## config.mk

```make
export PLATFORM = ihp-sg13g2
export DESIGN_NAME = ecc_enc_dec_core
export DESIGN_NICKNAME = d
export VERILOG_FILES = /design/src/rtl/ecc_pkg.sv /design/src/rtl/ecc_hamming_calc.sv /design/src/rtl/ecc_enc_dec_core.sv
export SDC_FILE = /design/constraint.sdc
export NUM_CORES = 1
export LEC_CHECK = 0
export BUFFER_PORTS_ARGS = -buffer_cell sg13g2_buf_4
export CAP_MARGIN = 20
export CORE_AREA = 24 24 181 184
export CTS_CLUSTER_DIAMETER = 30
export DETAILED_ROUTE_END_ITERATION = 16
export DIE_AREA = 0 0 205 208
export PLACE_DENSITY = 0.86
export SLEW_MARGIN = 10
export SYNTH_ARGS = -nofsm -noshare
export SYNTH_HDL_FRONTEND = slang
export SYNTH_SLANG_ARGS = --single-unit
```

## constraint.sdc

```tcl
create_clock -name clk -period 2.1 [get_ports clk]
set_input_delay 0.42 -clock clk [delete_from_list [all_inputs] [get_ports clk]]
set_output_delay 0.42 -clock clk [all_outputs]
set_load 0.05 [all_outputs]
```

## src/rtl/ecc_pkg.sv

```systemverilog
// Shared definitions for the SECDED core: op/width/error codes, code geometry per width,
// the H-matrix data columns and the controller state encoding.
package ecc_pkg;

  localparam logic [1:0] OP_ENC  = 2'b00;
  localparam logic [1:0] OP_DEC  = 2'b01;
  localparam logic [1:0] OP_FULL = 2'b10;
  localparam logic [1:0] OP_ILL  = 2'b11;

  localparam logic [1:0] WC_8  = 2'b00;
  localparam logic [1:0] WC_16 = 2'b01;

  localparam logic [1:0] ERR_NONE   = 2'b00;
  localparam logic [1:0] ERR_SINGLE = 2'b01;
  localparam logic [1:0] ERR_DOUBLE = 2'b10;

  localparam logic [5:0] N_8  = 6'd8;  localparam logic [5:0] K_8  = 6'd4;  localparam logic [5:0] P_8  = 6'd3;
  localparam logic [5:0] N_16 = 6'd16; localparam logic [5:0] K_16 = 6'd11; localparam logic [5:0] P_16 = 6'd4;
  localparam logic [5:0] N_32 = 6'd32; localparam logic [5:0] K_32 = 6'd26; localparam logic [5:0] P_32 = 6'd5;

  localparam int MAX_K = 26;

  // Column of data bit i: the i-th integer >= 3 that is not a power of two.
  localparam logic [4:0] H_COL [0:MAX_K-1] = '{
    5'd3,  5'd5,  5'd6,  5'd7,  5'd9,  5'd10, 5'd11, 5'd12, 5'd13,
    5'd14, 5'd15, 5'd17, 5'd18, 5'd19, 5'd20, 5'd21, 5'd22, 5'd23,
    5'd24, 5'd25, 5'd26, 5'd27, 5'd28, 5'd29, 5'd30, 5'd31
  };

  typedef enum logic [2:0] {
    ST_IDLE, ST_WAIT, ST_ENCODE, ST_CHANNEL, ST_DECODE, ST_DONE
  } state_e;

  function automatic logic [5:0] n_of(input logic [1:0] wc);
    case (wc)
      WC_8:    return N_8;
      WC_16:   return N_16;
      default: return N_32;
    endcase
  endfunction

  function automatic logic [5:0] k_of(input logic [1:0] wc);
    case (wc)
      WC_8:    return K_8;
      WC_16:   return K_16;
      default: return K_32;
    endcase
  endfunction

  function automatic logic [5:0] p_of(input logic [1:0] wc);
    case (wc)
      WC_8:    return P_8;
      WC_16:   return P_16;
      default: return P_32;
    endcase
  endfunction

endpackage

```

## src/rtl/ecc_hamming_calc.sv

```systemverilog
// Combinational SECDED arithmetic for one width code: builds the codeword from the data
// bits of word_i, and decodes word_i as a received codeword (correction + error class).
module ecc_hamming_calc
  import ecc_pkg::*;
(
  input  logic [1:0]  wc_i,
  input  logic [31:0] word_i,
  output logic [31:0] codeword_o,
  output logic [31:0] data_o,
  output logic [1:0]  err_o
);

  logic [5:0]  n, k, np;
  logic [31:0] dmask, nmask, dat, flip;
  logic [4:0]  pmask, par, recv, syn;
  logic        q, ovr;

  always_comb begin
    n     = n_of(wc_i);
    k     = k_of(wc_i);
    np    = p_of(wc_i);
    dmask = (32'd1 << k) - 32'd1;
    nmask = (32'd1 << n) - 32'd1;
    pmask = (5'd1 << np) - 5'd1;
    dat   = word_i & dmask;

    par = '0;
    for (int i = 0; i < MAX_K; i++) begin
      if (dat[i]) par = par ^ H_COL[i];
    end
    par  = par & pmask;
    recv = 5'(word_i >> k) & pmask;
    syn  = par ^ recv;
    q    = ^(word_i & nmask);
    ovr  = (^dat) ^ (^par);

    codeword_o = dat | (32'(par) << k) | (32'(ovr) << (n - 6'd1));

    // Columns beyond K exceed the syndrome range for that width, so no per-width guard.
    flip = '0;
    for (int i = 0; i < MAX_K; i++) begin
      if (H_COL[i] == syn) flip[i] = 1'b1;
    end

    if (q) begin
      data_o = dat ^ flip;
      err_o  = ERR_SINGLE;
    end else if (syn != 5'd0) begin
      data_o = dat;
      err_o  = ERR_DOUBLE;
    end else begin
      data_o = dat;
      err_o  = ERR_NONE;
    end
  end

endmodule

```

## src/rtl/ecc_enc_dec_core.sv

```systemverilog
// SECDED encode / decode / full-channel engine started by a snooped APB CTRL write.
// Results and done pulse 2 edges after the write (4 for full channel); no backpressure.
module ecc_enc_dec_core
  import ecc_pkg::*;
#(
  parameter int AMBA_WORD       = 32,
  parameter int AMBA_ADDR_WIDTH = 20
) (
  input  logic                       clk,
  input  logic                       rst,
  input  logic [AMBA_ADDR_WIDTH-1:0] PADDR,
  input  logic                       PSEL,
  input  logic                       PENABLE,
  input  logic                       PWRITE,
  input  logic [AMBA_WORD-1:0]       CTRL,
  input  logic [AMBA_WORD-1:0]       DATA_IN,
  input  logic [AMBA_WORD-1:0]       CODEWORD_WIDTH,
  input  logic [AMBA_WORD-1:0]       NOISE,
  output logic [AMBA_WORD-1:0]       data_out,
  output logic                       operation_done,
  output logic [1:0]                 num_of_errors
);

  state_e      state_q, state_d;
  logic [1:0]  op_q, wc_q, err_q;
  logic [31:0] work_q, noise_q, data_q;
  logic        done_q, ill_q;
  logic        start;
  logic [31:0] calc_cw, calc_data;
  logic [1:0]  calc_err;
  logic        unused_bits;

  assign start = PSEL & PENABLE & PWRITE & (PADDR[3:2] == 2'b00);
  assign unused_bits = ^{CTRL[AMBA_WORD-1:2], CODEWORD_WIDTH[AMBA_WORD-1:2],
                         PADDR[AMBA_ADDR_WIDTH-1:4], PADDR[1:0]};

  ecc_hamming_calc u_calc (
    .wc_i       (wc_q),
    .word_i     (work_q),
    .codeword_o (calc_cw),
    .data_o     (calc_data),
    .err_o      (calc_err)
  );

  // An illegal op spends a second cycle in WAIT so its done pulse lines up with encode/decode.
  always_comb begin
    state_d = state_q;
    case (state_q)
      ST_IDLE:    if (start) state_d = ST_WAIT;
      ST_WAIT: begin
        if (ill_q) state_d = ST_DONE;
        else begin
          case (CTRL[1:0])
            OP_DEC:  state_d = ST_DECODE;
            OP_ILL:  state_d = ST_WAIT;
            default: state_d = ST_ENCODE;
          endcase
        end
      end
      ST_ENCODE:  state_d = (op_q == OP_FULL) ? ST_CHANNEL : ST_DONE;
      ST_CHANNEL: state_d = ST_DECODE;
      ST_DECODE:  state_d = ST_DONE;
      ST_DONE:    state_d = start ? ST_WAIT : ST_IDLE;
      default:    state_d = ST_IDLE;
    endcase
  end

  always_ff @(posedge clk or negedge rst) begin
    if (!rst) begin
      state_q <= ST_IDLE;
      op_q    <= '0;
      wc_q    <= '0;
      work_q  <= '0;
      noise_q <= '0;
      data_q  <= '0;
      err_q   <= '0;
      done_q  <= 1'b0;
      ill_q   <= 1'b0;
    end else begin
      state_q <= state_d;
      done_q  <= (state_d == ST_DONE);
      ill_q   <= (state_q == ST_WAIT) && !ill_q && (CTRL[1:0] == OP_ILL);
      case (state_q)
        ST_WAIT: begin
          if (!ill_q) begin
            op_q    <= CTRL[1:0];
            wc_q    <= CODEWORD_WIDTH[1:0];
            work_q  <= DATA_IN[31:0];
            noise_q <= NOISE[31:0];
          end
        end
        ST_ENCODE: begin
          work_q <= calc_cw;
          if (op_q == OP_ENC) begin
            data_q <= calc_cw;
            err_q  <= ERR_NONE;
          end
        end
        // Noise bits above N land outside the decoded field and are ignored there.
        ST_CHANNEL: work_q <= work_q ^ noise_q;
        ST_DECODE: begin
          data_q <= calc_data;
          err_q  <= calc_err;
        end
        default: ;
      endcase
    end
  end

  assign data_out       = AMBA_WORD'(data_q);
  assign num_of_errors  = err_q;
  assign operation_done = done_q;

endmodule

```

==> reports/metrics.yaml, run 1 <==
run_status:
  status: "complete, but fails checks"
  violations: "max-fanout violations"
grt:
  grt_pass1_wl_mm: 40.98
  grt_max_degree: 17
  grt_pass1_vias: 5817
  antenna_found_initial: 0
  grt-ovfl-total: 0
  track_usage_pct: 8.478
sta:
  fmax_mhz: 485.8
  fin_crit_ns: 2.058
  period_share_pct: 98.01
  finalMaxSlewViolations: 0
  finalHoldViolations: 0
  slew-limit-headroom_pct: 85.32
  tightest_slew_ns: 0.3681
  drv_fanout: 1
  timing.hold.ws_ns: 0.2861
  rsz0062_at_grt: "true"
  setup_viol: 0
  finalClockSkew_ns: 0.004602
worst_setup_path:
  slowest_delay_ns: 0.28
  startpoint_type: "flip-flop"
  required_ns: 2.26
  crit_type: "reg -> reg"
  critical_path.max_fanout: 5
  critical-path-slowest-cell: "dfrbpq_1"
  critical_path.most_common_cell: "xnor2_1"
  cp.arrival_ns: 2.22
  path_delay_family: "XOR/XNOR gates"
  crit_path_cell_trace: "xnor2_1 -> mux2_1 -> xnor2_1 -> xnor2_1 -> xnor2_1 -> xor2_1 -> xnor2_1 -> xor2_1 -> buf_2 -> a221oi_1 -> nor4_1"
  cp.buffers_inverters: 1
  endpoint_kind: "flip-flop"
finish:
  nNetsFinal: 1086
  area_delta_synth_final_pct: 25.04
  drive_gt1_share_pct: 16.67
  layout_commonest_cell: "buf_1"
  fillCellCount: 1232
  multi_input_area_um2: 5929
  regArea_um2: 5255
  final_cell_mix: "buf_1 (122), buf_4 (110), dfrbpq_1 (100), o21ai_1 (91), xnor2_1 (78)"
  diodes: 0
clocking:
  clk_latency_ns: 0.30
  cts.sinks: 107
  clk_pin_slew_ns: 0.03
  htreeDepth: 4
  cts_buffers: 17
  cts_tree: "done"
  cts_root_buffer: "buf_8"
  clk_path_buf_depth: 2
  cts-hold-fix-buffers: 0
min_path:
  holdCritPathClass: "reg -> reg"
floorplanning:
  start_util_pct: 48.56
  row_count: 41
  io_pins: 188
  tapcell.inserted: 0
  die_area_um2: 42640
  die_h_um: 208
  coreArea_um2: 24330
  dieWidth_um: 205
drt:
  postRouteAntennaNets: 0
  wire_per_inst_um: 29.11
  first_pass_iters: 5
  viasPerCell: 6.435
  vias: 6023
  routed_wl_mm: 27.25
  first_iter_violations: 401
  drc: 0
placement:
  port_buffers: 109
  dpl.hpwl_mm: 22.10
  place_congestion: 0.5170
logic_synthesis:
  syn_nets: 881
  yosys_warnings: 1
  yosys-top-cells-area: "dfrbpq_1 (44%), xnor2_1 (9.6%), o21ai_1 (7.0%)"
  avgSynthCellArea_um2: 16.22
  synth_top_area_share_pct: 44.38
  syn_inst: 728
  yosysSeqAreaShare_pct: 44.38
  synth_cell_types: 30
  syn_area_um2: 11810
  ys_ff_latch: 107
  synth_top_cell_by_area: "dfrbpq_1"
job:
  maxCapViolations: 0
[cells by family after synthesis]
logic type	Yosys count	synth area share (%)
and+or+nand+nor	212	15.13
muxes	44	6.759
buffers and inverters	87	5.469
DFF	107	44.38
xor gates and xnor gates	114	14.01
AOI/OAI and AO/OA	164	14.25
[cells in the mapped netlist (all sizes together)]
| cell | count |
|---|---|
| nand4 | 7 |
| nand2b | 10 |
| and3 | 5 |
| or3 | 2 |
| mux2 | 44 |
| nor2b | 18 |
| a21o | 5 |
| nand2 | 71 |
| dfrbpq | 107 |
| nand3b | 1 |
| a21oi | 17 |
| inv | 25 |
| buf | 62 |
| xor2 | 36 |
| nor2 | 35 |
| or2 | 3 |
| nand3 | 40 |
| a221oi | 22 |
| and4 | 1 |
| nor3 | 5 |
| and2 | 13 |
| xnor2 | 78 |
| nor4 | 1 |
| o21ai | 91 |
| a22oi | 29 |
[worst min-delay path, stage by stage, from the launching register on]
cell and delay [ns]:
dfrbpq_1 0.18, nand2_1 0.04, o21ai_1 0.04
[state kept, by name, summed over array words and instances, names as in the netlist]
register        flops
data_out           32
ill_q               1
noise_q            32
num_of_errors       2
op_q                2
operation_done      1
state_q             3
wc_q                2
work_q             32
[metal layers]
layer / GRT usage, % / routed length (um) / vias to the layer above
Metal2: 21.33 / 13390 / 2749
Metal5: 0 / 0 / -
Metal1: - / - / 3003
Metal4: 0.5578 / 1799 / 0
Metal3: 13.06 / 12060 / 271
[layout make-up]
| cell class | count | area share, % |
|---|---|---|
| timing repair buffer | 248 | 18.08 |
| sequential | 107 | 35.58 |
| multi-input combinational | 534 | 40.15 |
| clock buffer | 17 | 5.074 |
| inverter | 25 | 0.9337 |
| clock inverter | 5 | 0.1843 |
[path summary, 6_finish.rpt]
check                      slack, ns  depth (start not counted)            to    startpoint
max reg2reg                     0.04                         11  data_out[15]    work_q[11]
min reg2reg                     0.29                          2  data_out[23]  data_out[23]
min                             0.29                          2  data_out[23]  data_out[23]
min in group asynchronous       0.49                          2     work_q[3]           rst
max                             0.04                         11  data_out[15]    work_q[11]
max in group asynchronous       1.23                          3  data_out[20]           rst
[stage by stage]
stage | worst slack [ns] | util [%] | instance area (um^2) | setup TNS [ns] | cells
2_1_floorplan | 0.1362 | - | 11810 | 0 | 728
3_3_place_gp | 0.003229 | 56.56 | 13760 | 0 | 891
3_5_place_dp | -0.02446 | 56.59 | 13770 | -0.03397 | 892
4_1_cts | 0.001285 | 59.83 | 14550 | 0 | 915
5_1_grt | -0.05008 | 60.71 | 14770 | -0.3019 | 936
6_report | 0.04173 | 60.71 | 14770 | 0 | 936
[repair_timing]
action,4_1_cts,5_1_grt
resized for setup,1,16
hold endpoints to repair,0,0
gates cloned,0,0
endpoints found under the setup margin,16,29
setup buffers,1,21
pin swaps,1,31
Power of run 1 is left out: the tool's default activity adds up to more than one toggle a clock period on the data nets, which glitch-free logic cannot reach.
==> run 2: changes to the inputs <==
- CORE_AREA: 24 24 181 184 -> 24 24 186 189
- DIE_AREA: 0 0 205 208 -> 0 0 210 213
- PLACE_DENSITY: 0.86 -> 0.87
- SYNTH_HIERARCHICAL: default -> 1
- clock period: 2.1 -> 1.7 ns (I/O delays scaled with it)
==> run 2 against run 1 <==
Compared with the run above: the run ends with max-fanout violations, negative setup slack unresolved; area after synthesis is 9.1% higher; utilization increased by 1.7 points; non-clock buffer count rose by 89; count of clock-buffer cells in the layout increased by 10; synthesized cell count increased by 3.6%; first-iteration DRC count is 88% higher; clock skew rose by 0.0030 ns; setup slack got worse by 0.48 ns; register-to-register slack got worse by 0.48 ns; final cell count increased by 14%; via count grew 15%; sequential cell count did not move; critical path type unchanged.
==> reports/metrics.yaml, run 2 <==
worst_setup_path:
  cp.arrival_ns: 2.32  # was 2.22 ns
  r2r-start: "work_q[4]"  # was work_q[11]
  r2r_cells: 15  # was 11
  startpoint: "work_q[4]"  # was work_q[11]
  required_ns: 1.88  # was 2.26 ns
  ff2ff_setup_slack_ns: -0.44  # was 0.04 ns
  critical_path.most_common_cell: "xor2_1"  # was xnor2_1
  crit_path_cell_trace: "xor2_1 -> xor2_1 -> buf_2 -> a21oi_2 -> nand2b_2 -> xnor2_1 -> buf_2 -> xnor2_1 -> buf_1 -> nor2_2 -> buf_8 -> nand4_1 -> xor2_1 -> mux2_1 -> mux2_1"  # was xnor2_1 -> mux2_1 -> xnor2_1 -> xnor2_1 -> xnor2_1 -> xor2_1 -> xnor2_1 -> xor2_1 -> buf_2 -> a221oi_1 -> nor4_1
  startpoint_type: "flip-flop"  # unchanged
  critical-path-slowest-cell: "dfrbpq_2"  # was dfrbpq_1
  crit_type: "reg -> reg"  # unchanged
  endpoint_kind: "flip-flop"  # unchanged
  slowest_delay_ns: 0.19  # was 0.28 ns
  regToRegEndpoint: "data_out[4]"  # was data_out[15]
  critical_path.max_fanout: 7  # was 5
min_path:
  min-delay-start: "CTRL[0]"  # was data_out[23]
  holdCritPathClass: "in -> reg"  # was reg -> reg
  whs_path_depth: 2  # unchanged
  hold_end: "state_q[1]"  # was data_out[23]
grt:
  grt_pass1_vias: 6455  # was 5817
  grt_util_metal2_pct: 23.12  # was 21.33%
  grt-ovfl-total: 0  # unchanged
  track_usage_pct: 8.975  # was 8.478%
  use_metal3_pct: 13.36  # was 13.06%
  grt_use_metal4_pct: 0.6320  # was 0.5578%
  grt.busiest_layer: "Metal2"  # unchanged
  grt_max_degree: 17  # unchanged
  antenna_found_initial: 0  # unchanged
  grt_pass1_wl_mm: 46.22  # was 40.98 mm
floorplanning:
  die_h_um: 213  # was 208 um
  dieWidth_um: 210  # was 205 um
  start_util_pct: 49.01  # was 48.56%
  coreArea_um2: 26290  # was 24330 um^2
  tapcell.inserted: 0  # unchanged
  row_count: 43  # was 41
  io_pins: 188  # unchanged
  die_area_um2: 44730  # was 42640 um^2
drt:
  wire_per_inst_um: 30.05  # was 29.11 um
  routed_wl_mm: 31.97  # was 27.25 mm
  first_pass_iters: 5  # unchanged
  first_iter_violations: 753  # was 401
  postRouteAntennaNets: 0  # unchanged
  drc: 0  # unchanged
  viasPerCell: 6.484  # was 6.435
  vias: 6899  # was 6023
placement:
  dpl.hpwl_mm: 24.07  # was 22.10 mm
  dpl_cell_area_um2: 15140  # was 13770 um^2
  place_congestion: 0.5183  # was 0.5170
  port_buffers: 109  # unchanged
  dp_cells: 1001  # was 892
  place_ws_ns: -0.4245  # was -0.02446 ns
finish:
  finalNonFillerCells: 1064  # was 936
  area_delta_synth_final_pct: 27.41  # was 25.04%
  layout_commonest_cell: "buf_1"  # unchanged
  nNetsFinal: 1204  # was 1086
  fin_util_pct: 62.45  # was 60.71%
  drive_gt1_share_pct: 19.92  # was 16.67%
  final_cell_mix: "buf_1 (194), buf_4 (113), dfrbpq_1 (97), o21ai_1 (88), xnor2_1 (76)"  # was buf_1 (122), buf_4 (110), dfrbpq_1 (100), o21ai_1 (91), xnor2_1 (78)
  final_cell_area_um2: 16420  # was 14770 um^2
  diodes: 0  # unchanged
logic_synthesis:
  synth-main-ff-cell: "dfrbpq_1"  # unchanged
  yosys-top-cells-area: "dfrbpq_1 (41%), mux2_1 (9.4%), xnor2_1 (8.6%)"  # was dfrbpq_1 (44%), xnor2_1 (9.6%), o21ai_1 (7.0%)
  synth_top_area_share_pct: 40.68  # was 44.38%
  syn_inst: 754  # was 728
  synth_most_common_cell: "dfrbpq_1"  # unchanged
  synth_cell_types: 38  # was 30
  synth_common_cells: "dfrbpq_1 (107), o21ai_1 (88), xnor2_1 (76), mux2_1 (67), nor2_1 (52)"  # was dfrbpq_1 (107), o21ai_1 (91), xnor2_1 (78), nand2_1 (71), buf_1 (46)
  syn_area_um2: 12890  # was 11810 um^2
  ys_ff_latch: 107  # unchanged
  yosysSeqAreaShare_pct: 40.68  # was 44.38%
  yosys_warnings: 4  # was 1
  synth_top_cell_by_area: "dfrbpq_1"  # unchanged
  avgSynthCellArea_um2: 17.09  # was 16.22 um^2
job:
  maxCapViolations: 0  # unchanged
sta:
  rsz0062_at_grt: "true"  # unchanged
  drv_fanout: 1  # unchanged
  slew-limit-headroom_pct: 86.04  # was 85.32%
  fin_crit_ns: 2.141  # was 2.058 ns
  tightest_slew_ns: 0.3500  # was 0.3681 ns
  fmax_mhz: 467.1  # was 485.8 MHz
  finalHoldViolations: 0  # unchanged
  finalMaxSlewViolations: 0  # unchanged
  finalClockSkew_ns: 0.007584  # was 0.004602 ns
  finalWorstSetupSlack_ns: -0.4410  # was 0.04173 ns
  period_share_pct: 125.9  # was 98.01%
  setup_viol: 37  # was 0
clocking:
  cts-hold-fix-buffers: 0  # unchanged
  clk_latency_ns: 0.30  # about the same
  cts_root_buffer: "buf_8"  # unchanged
  clk_pin_slew_ns: 0.03  # about the same
  clk_path_buf_depth: 2  # unchanged
  cts_tree: "done"  # unchanged
  htreeDepth: 4  # unchanged
  cts_buffers: 17  # unchanged
  cts.sinks: 107  # unchanged
run_status:
  status: "complete, but fails checks"  # unchanged
  violations: "max-fanout violations, negative setup slack"  # was max-fanout violations
-- run 2: cell count changes after synthesis, moves of 17 or more --
cell     change
mux2_1      +23
nand3_1     -37
nor2_1      +17
nand4_1     +19
nand2_1     -44
and3_1      +27
nor2b_1     +19
buf_1       -28
-- run 2: metrics by stage --
step                      hold slack (ns)  TNS (ns)
final                              0.2115    -11.42
after floorplan                    0.2883    -7.565
after global placement             0.2940    -8.034
after global routing               0.1849    -15.29
after detailed placement           0.2937    -10.11
after CTS                          0.1981    -8.322
-- run 2: layout make-up --
class	instances	area (um^2)
fillers	1230	9874
repair buffers	337	3513
tie cells	6	43.55
clock inverters	5	27.22
clock buffers	27	821.9
inverters	31	177.8
flip-flops and latches	107	5260
multi-input cells	551	6575
-- run 2: kinds of logic after synthesis --
family	Yosys count	share of synthesized area, %
flops	107	40.68
other cells	1	0.05632
xor+xnor	108	12.17
simple gates	222	16.21
compound gates	152	12.57
buf+inv	95	8.575
mux	69	9.744
-- run 2: repair_timing --
item / CTS / global route
resized for setup: 17 / 25
setup buffers: 19 / 16
endpoints found under the setup margin: 37 / 45
pin swaps: 51 / 60
-- run 2: layer usage --
layer	vias to the layer above	routed length [um]
Metal2	3055	15460
Metal5	-	79
Metal1	3324	-
Metal4	11	3276
Metal3	509	13150
-- run 2: worst max-delay path, delay by kind of cell, from the launching register on --
| family | cells | cell delay [ns] |
|---|---|---|
| compound gates | 1 | 0.03 |
| mux | 2 | 0.26 |
| flops | 1 | 0.19 |
| buf+inv | 4 | 0.47 |
| simple gates | 3 | 0.33 |
| xor+xnor | 5 | 0.74 |
-- run 2: how the worst max path moves through the flow --
stage                              end  slack (ns)  depth (start not counted)
after floorplan           data_out[10]       -0.38                         12
after global placement      work_q[31]       -0.33                         14
after detailed placement    work_q[31]       -0.42                         14
after CTS                 data_out[25]       -0.31                         14
after global routing      data_out[17]       -0.53                         14
final                      data_out[4]       -0.44                         15
Power of run 2 is left out for the same reason.
